## config.mk

```make
export PLATFORM = ihp-sg13g2
export DESIGN_NAME = powlib_busarb
export DESIGN_NICKNAME = d
export VERILOG_FILES = /design/src/rtl/powlib_busarb.sv
export SDC_FILE = /design/constraint.sdc
export NUM_CORES = 1
export LEC_CHECK = 0
export BUFFER_PORTS_ARGS = -buffer_cell sg13g2_buf_1
export CORE_UTILIZATION = 30
export CTS_BUF_LIST = sg13g2_buf_16
export CTS_CLUSTER_DIAMETER = 100
export CTS_CLUSTER_SIZE = 6
export DETAILED_ROUTE_END_ITERATION = 10
export PLACE_DENSITY = 0.58
export SLEW_MARGIN = 20
export SYNTH_ARGS = -nofsm -noshare
export SYNTH_HDL_FRONTEND = slang
export SYNTH_SLANG_ARGS = --single-unit
```

## constraint.sdc

```tcl
create_clock -name clk -period 1.87 [get_ports clk]
set_input_delay 0.4675 -clock clk [delete_from_list [all_inputs] [get_ports clk]]
set_output_delay 0.4675 -clock clk [all_outputs]
set_load 0.03 [all_outputs]
```

## src/rtl/powlib_busarb.sv

```systemverilog
// Round-robin bus arbiter with quantum locking: B_WRS writers share one registered
// output stage; an owner keeps the bus for up to Q consecutive beats before rotating.
module powlib_busarb #(
    parameter int    B_WRS = 4,
    parameter int    B_AW  = 2,
    parameter int    B_DW  = 4,
    parameter int    Q     = 4,
    parameter string ID    = "BUSARB",
    parameter int    EDBG  = 0
) (
    input  logic                    clk,
    input  logic                    rst,
    input  logic [B_WRS*B_DW-1:0]   wrdatas,
    input  logic [B_WRS*B_AW-1:0]   wraddrs,
    input  logic [B_WRS-1:0]        wrvlds,
    output logic [B_WRS-1:0]        wrrdys,
    output logic [B_DW-1:0]         rddata,
    output logic [B_AW-1:0]         rdaddr,
    output logic                    rdvld,
    input  logic                    rdrdy,
    output logic [B_WRS-1:0]        rdsel
);

    localparam int PW = (B_WRS > 1) ? $clog2(B_WRS) : 1;
    localparam int CW = (Q > 1) ? $clog2(Q) : 1;

    localparam logic [0:0] IDLE = 1'b0;
    localparam logic [0:0] LOCK = 1'b1;

    localparam logic [CW-1:0] CNT_LAST = CW'(Q - 1);

    logic [0:0]       state;
    logic [PW-1:0]    ptr;
    logic [PW-1:0]    own;
    logic [CW-1:0]    cnt;

    logic             hold;
    logic [PW-1:0]    start;
    logic             found;
    logic [PW-1:0]    g;
    logic             free;
    logic             xfer;
    logic [CW-1:0]    base;
    logic [B_WRS-1:0] sel_nxt;
    int               idx;

    function automatic logic [PW-1:0] wrap_inc(input logic [PW-1:0] v);
        if (int'(v) == B_WRS - 1) begin
            return '0;
        end
        return v + PW'(1);
    endfunction

    // An owner with its valid still up keeps the grant; otherwise search round-robin,
    // starting just past the owner so an early release costs no idle cycle.
    always_comb begin
        hold  = (state == LOCK) && wrvlds[own];
        start = (state == LOCK) ? wrap_inc(own) : ptr;
        found = 1'b0;
        g     = '0;
        idx   = 0;
        if (hold) begin
            found = 1'b1;
            g     = own;
        end else begin
            for (int k = 0; k < B_WRS; k++) begin
                idx = int'(start) + k;
                if (idx >= B_WRS) begin
                    idx = idx - B_WRS;
                end
                if (!found && wrvlds[idx[PW-1:0]]) begin
                    found = 1'b1;
                    g     = idx[PW-1:0];
                end
            end
        end
    end

    always_comb begin
        free    = !rdvld || rdrdy;
        xfer    = found && free;
        base    = hold ? cnt : '0;
        wrrdys  = '0;
        sel_nxt = '0;
        if (found) begin
            wrrdys[g]  = free;
            sel_nxt[g] = 1'b1;
        end
    end

    always_ff @(posedge clk or negedge rst) begin
        if (!rst) begin
            rddata <= '0;
            rdaddr <= '0;
            rdvld  <= 1'b0;
            rdsel  <= '0;
        end else if (xfer) begin
            rddata <= wrdatas[int'(g)*B_DW +: B_DW];
            rdaddr <= wraddrs[int'(g)*B_AW +: B_AW];
            rdvld  <= 1'b1;
            rdsel  <= sel_nxt;
        end else if (rdrdy) begin
            rdvld  <= 1'b0;
        end
    end

    // A newly granted writer counts from zero; the owner continues from its count.
    always_ff @(posedge clk or negedge rst) begin
        if (!rst) begin
            state <= IDLE;
            ptr   <= '0;
            own   <= '0;
            cnt   <= '0;
        end else if (xfer) begin
            if (base == CNT_LAST) begin
                state <= IDLE;
                cnt   <= '0;
                ptr   <= wrap_inc(g);
            end else begin
                state <= LOCK;
                own   <= g;
                cnt   <= base + CW'(1);
            end
        end else if ((state == LOCK) && !wrvlds[own]) begin
            state <= IDLE;
            ptr   <= wrap_inc(own);
            cnt   <= '0;
        end
    end

endmodule

```

==> flow_summary.yaml, run 1 <==
run_status:
  status: "finished, violations left"
  violations: "negative setup slack"
sta:
  fmax_mhz: 494
  fin_skew_ns: 0.00201
  slew_viol_final: 0
  fin_tns_setup_ns: -0.636
  fin_crit_sh_pct: 108
  period_needed_ns: 2.02
  relSlewSlack_pct: 85.1
  setup_viol: 5
  worst_slack_ns: -0.155
  worst_pin_slew_ns: 0.374
  rsz0062_at_grt: "true"
  finalHoldViolCount: 0
  fanout_violations: 0
power:
  irDropWorstVdd_v: 0.00732
  leakagePower_uw: 0.281
  total_power_uw: 2970
  p_per_area_nw_per_um2: 804
grt:
  grt_pass1_vias: 1634
  grt_first_pass_wirelength_mm: 10.1
  grt_antenna_before_repair: 0
  grt_max_degree: 9
  grtUsageTotal_pct: 5.85
  gr-total-overflow: 0
floorplanning:
  initial_core_util_pct: 31.1
  ios: 46
  fp-row-count: 23
  core_area_sq_um: 7760
  die_area_sq_um: 15500
  nWellTaps: 0
  die_h_um: 125
  dieWidth_um: 125
yosys:
  synth_seq_area_share_pct: 36.6
  syn_nets: 199
  synth.lib_cells_used.distinct: 30
  synth-seq-cells: 18
  avgSynthCellArea_sq_um: 14.4
  syn_inst: 168
  syn-cell-area_sq_um: 2410
  synth_warnings: 1
hold_path:
  hold_class: "flop to flop"
setup_path:
  endpoint_kind: "output port"
  startpoint_type: "input port"
  required_ns: 1.40
  critPathArrivalTime_ns: 1.56
  path_max_fanout: 5
  critPathKind: "input port to output port"
drt:
  drc: 0
  vias_per_cell: 5.62
  ant_nets: 0
  vias: 1648
  routed_wl_mm: 6.40
  routedWlPerCell_um: 21.8
  drt_iter0_markers: 104
  first_pass_iters: 4
placement:
  gp_congestion: 0.563
  place_hpwl_mm: 4.48
  port_buffers: 45
  dp_slack_ns: -0.199
clock_network:
  cts_root_buf: "buf_16"
  postCtsHoldBufs: 0
  clkTransAtPathRegs_ns: 0.02
  clk_latency_ns: 0.13
  htree_levels: 2
  clock_path_buffers: 2
  cts_tree: "built"
  cts_buffers: 5
  clkSinkCount: 18
layout:
  drive_gt1_share_pct: 11.3
  area_growth_syn_to_layout_pct: 53.1
  final_nets: 324
  nFillCells: 462
  diodes: 0
flow_run:
  maxCapViolations: 0
## per-layer routing
layer,vias to the layer above,global-route usage [%],wire length [um],share of wire [%]
Metal3,71,9.03,2710,42
Metal4,0,0.153,418,6.5
Metal2,725,15.0,3270,51
Metal5,-,0,0,0
Metal1,852,-,-,-
## state kept, by name, summed over array words and instances, names as in the netlist
| signal | flops |
|---|---|
| cnt | 2 |
| rdsel | 4 |
| own | 2 |
| rdaddr | 2 |
| rddata | 4 |
| state | 1 |
| ptr | 2 |
| rdvld | 1 |
## cell type report
class                   instances  area [sq um]  share of cell area [%]
clock buffers                   5           227                    6.14
repair buffers                126          1140                    30.8
inverters                      28           152                    4.13
flip-flops and latches         18           884                    23.9
multi-input cells             114          1280                    34.7
clock inverters                 2          10.9                   0.295
## layout by cell type (no fill, tap or decap), types with 2 or more instances in the layout
cell | Yosys | final
nor3_1 | 3 | 2
nor2_2 | 1 | 3
and2_2 | 0 | 3
nand4_1 | 2 | 2
nor2_1 | 16 | 14
nand2_1 | 10 | 10
buf_2 | 3 | 4
a21o_1 | 9 | 8
a22oi_1 | 5 | 5
buf_1 | 2 | 111
or2_1 | 3 | 3
a221oi_1 | 15 | 15
a21oi_2 | 1 | 2
buf_8 | 1 | 8
buf_16 | 1 | 7
nand2b_1 | 7 | 7
nand3b_1 | 2 | 2
inv_1 | 28 | 30
o21ai_1 | 9 | 9
nor2b_1 | 5 | 4
dfrbpq_1 | 18 | 17
mux2_1 | 8 | 8
a21oi_1 | 7 | 6
nand3_1 | 2 | 2
## synth_stat cells, drive strengths merged
master	instances	area, sq um
inv	28	152
dfrbpq	18	882
nor2	17	127
a221oi	15	218
nand2	10	72.6
a21o	9	114
mux2	9	165
o21ai	9	81.6
a21oi	8	78.0
buf	8	125
nand2b	7	63.5
a22oi	5	54.2
nor2b	5	45.4
and2	4	36.3
nor3	3	27.2
or2	3	27.2
nand3	2	18.1
nand3b	2	25.4
nand4	2	21.8
mux4	1	38.1
nor4	1	10.9
or3	1	12.7
xnor2	1	14.5
## power breakdown
part	total, uW	internal (uW)	switching [uW]
clock	527	392	135
sequential	843	765	78.4
combinational	1600	829	771
## cell families after synthesis
| kind of cell | Yosys count | synth area share [%] |
|---|---|---|
| AND/OR/NAND/NOR | 57 | 20.2 |
| buffers and inverters | 36 | 11.5 |
| XOR/XNOR | 1 | 0.602 |
| multiplexers | 10 | 8.43 |
| flip-flops | 18 | 36.6 |
| AO/OA/AOI/OAI | 46 | 22.6 |
## path summary, 6_finish.rpt
check	to	depth (start not counted)	start	slack, ns
worst min-delay path	rdsel[1]	1	rdsel[1]	0.30
max in group asynchronous	own[1]	2	rst	0.98
worst max-delay path	wrrdys[3]	10	wrvlds[0]	-0.15
min in group asynchronous	rdsel[2]	1	rst	0.58
worst max register to register	own[1]	18	own[0]	-0.01
worst min register to register	rdsel[1]	1	rdsel[1]	0.30
## through the flow
step           cell area (sq um)  hold WS, ns  std cells  util [%]
6_report                    3690        0.304        293      47.6
5_1_grt                     3690        0.318        293      47.6
3_3_place_gp                2980        0.298        251      38.4
2_1_floorplan               2420        0.288        168         -
3_5_place_dp                2980        0.300        251      38.4
4_1_cts                     3630        0.306        295      46.8
## critical path, stage by stage
cell,delay [ns]
buf_16,0.05
nor2b_1,0.09
or3_1,0.09
nand3_1,0.12
a221oi_1,0.26
buf_1,0.12
a21o_2,0.14
buf_2,0.10
nor2_2,0.04
buf_8,0.09
## what timing repair did
action | 4_1_cts | 5_1_grt
setup endpoints to repair | 4 | 11
hold endpoints to repair | 0 | 0
pin swaps | 8 | 8
gates cloned | 0 | 0
setup buffers | 37 | 6
gates resized for setup | 20 | 15
No activity file was read; power rests on OpenSTA's default activity.
==> inputs of run 2 (changes only) <==
- CTS_CLUSTER_SIZE: 6 -> not set
- PLACE_DENSITY: 0.58 -> 0.57
- clock period: 1.87 -> 2.2 ns (I/O delays scaled with it)
==> run 2 against run 1 <==
Compared with the run above: the run now ends clean; global-route usage fell by 1.1 points; sequential power down 14%; count of clock-buffer cells in the layout is the same; clock skew decreased by 0.00087 ns; worst hold slack got worse by 0.00074 ns; routed wire length decreased by 19%; core utilization fell by 7.7 points; sequential cell count is the same; register-to-register slack improved by 0.41 ns; cell area decreased by 16%; largest cell class unchanged.
==> flow_summary.yaml, run 2 (synthesis results as in run 1) <==
sta:
  slew_viol_final: 0
  fin_crit_sh_pct: 96.4
  relSlewSlack_pct: 85.9
  rsz0062_at_grt: "true"
  worst_pin_slew_ns: 0.354
  period_needed_ns: 2.12
  fmax_mhz: 472
  fanout_violations: 0
  setup_viol: 0
  timing.hold.ws_ns: 0.303
  fin_tns_setup_ns: 0
  finalHoldViolCount: 0
  fin_skew_ns: 0.00115
floorplanning:
  core_area_sq_um: 7760
  dieWidth_um: 125
  nWellTaps: 0
  die_area_sq_um: 15500
  ios: 46
  initial_core_util_pct: 31.1
  die_h_um: 125
  fp-row-count: 23
setup_path:
  critPathKind: "input port to output port"
  critPathArrivalTime_ns: 1.57
  slowest_stage: "a21o_2"
  cpPeakStageDelay_ns: 0.21
  required_ns: 1.65
  cpLargestDelayFamily: "compound AO/OA/AOI/OAI gates"
  crit_path_frequent_cell: "buf_2"
  crit_chain: "buf_1 > buf_2 > nand2b_1 > a21oi_1 > a21o_1 > a221oi_1 > a21o_2 > nor3_1 > buf_2"
  path_max_fanout: 7
  endpoint_kind: "output port"
  startpoint_type: "input port"
  crit_buf_inv: 3
drt:
  routed_wl_mm: 5.21
  vias_per_cell: 5.64
  routedWlPerCell_um: 21.6
  ant_nets: 0
  drc: 0
  drt_iter0_markers: 68
  first_pass_iters: 4
  vias: 1360
power:
  power.switching_uw: 712
  swShare_pct: 33.1
  seqPwrFrac_pct: 33.7
  p_int_uw: 1440
  combPwrFrac_pct: 45.7
  irDropWorstVdd_v: 0.00767
  leakagePower_uw: 0.305
  p_per_area_nw_per_um2: 694
  p_clk_share_pct: 20.7
hold_path:
  hold_class: "flop to flop"
clock_network:
  post-cts-setup-buffers: 0
  clock_path_buffers: 2
  cts_root_buf: "buf_16"
  htree_levels: 2
  postCtsHoldBufs: 0
  cts_tree: "built"
  cts_buffers: 5
  clkTransAtPathRegs_ns: 0.02
  cts.repair.resized: 0
  clk_latency_ns: 0.13
  clkSinkCount: 18
placement:
  port_buffers: 45
  place_hpwl_mm: 4.27
  gp_congestion: 0.572
layout:
  final_common_cell: "buf_1"
  area_growth_syn_to_layout_pct: 28.4
  diodes: 0
  nFillCells: 511
  final_nets: 272
  reg_top3: "rddata (4), rdsel (4)"
  fin_util_pct: 39.9
  drive_gt1_share_pct: 7.88
  layout_common_cells: "buf_1, inv_1, dfrbpq_1, nor2_1, a221oi_1"
grt:
  grt_pass1_vias: 1452
  grt_antenna_before_repair: 0
  grt_max_degree: 9
  grt_first_pass_wirelength_mm: 8.42
  grtUsageTotal_pct: 4.80
  gr-total-overflow: 0
flow_run:
  maxCapViolations: 0
run_status:
  status: "finished, final reports clean"
run 2: cell types whose count changed in the layout (fill, tap and decap cells not counted), sizes merged:
cell	delta
buf	-52
run 2: cell type report:
| class | count | area (sq um) | area share (%) |
|---|---|---|---|
| inverter | 28 | 152 | 4.92 |
| clock inverter | 2 | 10.9 | 0.351 |
| clock buffer | 5 | 227 | 7.32 |
| timing repair buffer | 74 | 566 | 18.3 |
| sequential | 18 | 882 | 28.5 |
| multi-input combinational | 114 | 1260 | 40.7 |
run 2: worst paths after layout:
path / start / to / slack, ns / cells past startpoint
max in group asynchronous: rst / ptr[1] / 1.06 / 3
worst min register to register: rdsel[1] / rdsel[1] / 0.30 / 1
worst max register to register: own[0] / rddata[2] / 0.40 / 10
min in group asynchronous: rst / rdaddr[0] / 0.72 / 1
worst max-delay path: wrvlds[3] / wrrdys[2] / 0.08 / 9
worst min-delay path: rdsel[1] / rdsel[1] / 0.30 / 1
run 2: metal layers:
metal / vias up / GRT usage, % / routed length (um)
Metal5: - / 0 / 0
Metal4: 0 / 0 / 43
Metal3: 15 / 8.20 / 2450
Metal2: 601 / 11.3 / 2710
Metal1: 744 / - / -
run 2: through the flow:
| stage | worst slack [ns] | cells | total power [uW] | area (sq um) |
|---|---|---|---|---|
| 6_report | 0.0797 | 241 | 2150 | 3100 |
| 5_1_grt | -0.00451 | 241 | 2290 | 3100 |
| 4_1_cts | 0.0150 | 241 | 2130 | 3070 |
| 3_5_place_dp | 0.0157 | 234 | 1670 | 2830 |
| 3_3_place_gp | 0.0220 | 234 | 1680 | 2830 |
| 2_1_floorplan | 0.0959 | 168 | 1460 | 2410 |
run 2: power by group through the flow:
stage | registers (uW) | logic, uW | clock network [uW]
floorplan | 772 | 683 | 0
global placement | 729 | 946 | 0
detailed placement | 727 | 946 | 0
CTS | 726 | 949 | 450
global route | 740 | 1080 | 465
finish | 724 | 982 | 445
==> inputs of run 3 (changes only) <==
- ABC_CLOCK_PERIOD_IN_PS: not set -> 2200
- CORE_ASPECT_RATIO: not set -> 0.75
- SLEW_MARGIN: 20 -> 10
==> run 3 against run 2 <==
Compared with the run above: sequential power about the same; critical path depth decreased by 1; critical path type unchanged; first-iteration DRC count decreased by 25%; maximum frequency increased by 0.35%; largest power group unchanged; sequential share of layout area increased by 0.10 points; largest cell class unchanged; power decreased by 1.1%; clock power about the same; routed wire length increased by 1.5%; clock skew decreased by 0.00053 ns.
==> flow_summary.yaml, run 3 (synthesis results as in run 1) <==
sta:
  period_needed_ns: 2.11
  finalHoldViolCount: 0
  fanout_violations: 0
  worst_pin_slew_ns: 0.348
  slew_viol_final: 0
  fin_tns_setup_ns: 0
  setup_viol: 0
  fin_crit_sh_pct: 96.0
  fin_skew_ns: 0.000620
  relSlewSlack_pct: 86.1
  timing.hold.ws_ns: 0.305
  worst_slack_ns: 0.0870
  fmax_mhz: 473
placement:
  dp.cells: 231
  dp_slack_ns: -0.00197
  port_buffers: 45
  gp_congestion: 0.481
  place_hpwl_mm: 4.33
layout:
  multiInputGateArea_sq_um: 1260
  final_nets: 270
  drive_gt1_share_pct: 8.79
  diodes: 0
  reg_top3: "rddata (4), rdsel (4)"
  area_growth_syn_to_layout_pct: 28.0
  register_area_sq_um: 882
  final_common_cell: "buf_1"
  layout_common_cells: "buf_1, inv_1, dfrbpq_1, nor2_1, a221oi_1"
  fin_cells: 239
  fin_util_pct: 39.6
  nFillCells: 527
power:
  leakagePower_uw: 0.305
  irDropWorstVdd_v: 0.00710
  p_per_area_nw_per_um2: 689
grt:
  grt_antenna_before_repair: 0
  gr-total-overflow: 0
  grt_pass1_vias: 1426
  grt_max_degree: 9
  grt_first_pass_wirelength_mm: 8.42
  grtUsageTotal_pct: 4.67
drt:
  routed_wl_mm: 5.29
  first_pass_iters: 4
  ant_nets: 0
  wl_metal2_mm: 3.01
  drt_iter0_markers: 51
  metal4RoutedLength_um: 114
  drc: 0
  routed-wl-metal3_mm: 2.16
  vias: 1362
  routedWlPerCell_um: 22.1
  vias_per_cell: 5.70
floorplanning:
  ios: 46
  die_h_um: 113
  core_area_sq_um: 7800
  dieWidth_um: 139
  die_area_sq_um: 15600
  fp-row-count: 20
  nWellTaps: 0
  initial_core_util_pct: 30.9
setup_path:
  startpoint_type: "input port"
  critPathArrivalTime_ns: 1.56
  critPathKind: "input port to output port"
  required_ns: 1.65
  path_max_fanout: 6
  endpoint_kind: "output port"
  r2r_cells: 11
flow_run:
  maxCapViolations: 0
clock_network:
  clkSinkCount: 18
  clkTransAtPathRegs_ns: 0.02
  htree_levels: 2
  cts_tree: "built"
  postCtsHoldBufs: 0
  cts_root_buf: "buf_16"
  clock_path_buffers: 2
  clk_latency_ns: 0.13
  cts_buffers: 5
hold_path:
  hold_depth: 1
  hold_class: "flop to flop"
run_status:
  status: "finished, final reports clean"
-- run 3: cell count changes in the layout (fill, tap and decap cells not counted), moves of 2 or more --
cell,before,now
buf_1,66,63
buf_4,0,2
nor2b_1,5,3
nor2b_2,0,2
-- run 3: metrics by stage --
stage / area [sq um] / power, uW
after global routing: 3090 / 2260
final: 3090 / 2130
after floorplan: 2410 / 1460
after global placement: 2810 / 1650
after detailed placement: 2810 / 1650
after CTS: 3050 / 2110
-- run 3: worst paths after layout --
check                       endpoint  slack [ns]       from
max in group asynchronous   rdsel[3]        1.14        rst
max reg2reg                rddata[2]        0.39      state
min in group asynchronous  rdaddr[0]        0.76        rst
min reg2reg                 rdsel[0]        0.30   rdsel[0]
max                        wrrdys[1]        0.09  wrvlds[0]
min                         rdsel[0]        0.30   rdsel[0]
-- run 3: worst max-delay path, stage by stage --
cell and delay, ns:
buf_2 0.07, nor2b_2 0.10, or3_1 0.08, nand3_1 0.12
a221oi_1 0.21, a21o_2 0.20, and2_1 0.12, buf_4 0.11
-- run 3: cell type report --
| class | count | area share [%] |
|---|---|---|
| sequential | 18 | 28.6 |
| multi-input combinational | 114 | 41.0 |
| clock inverter | 2 | 0.353 |
| inverter | 28 | 4.94 |
| timing repair buffer | 72 | 17.8 |
| clock buffer | 5 | 7.35 |
-- run 3: timing repair --
item | CTS | global route
gates resized for setup | 2 | 11
setup endpoints to repair | 2 | 4
pin swaps | 0 | 4
setup buffers | 0 | 1
-- run 3: layer usage --
metal,global-route usage (%),up-vias,share of wire (%)
Metal1,-,741,-
Metal2,12.0,596,57
Metal3,7.25,25,41
Metal4,0.124,0,2.2
Metal5,0,-,0
-- run 3: power breakdown --
part	internal (uW)	switching (uW)	total [uW]
clock network	333	115	448
logic	440	513	953
registers	648	77.6	726
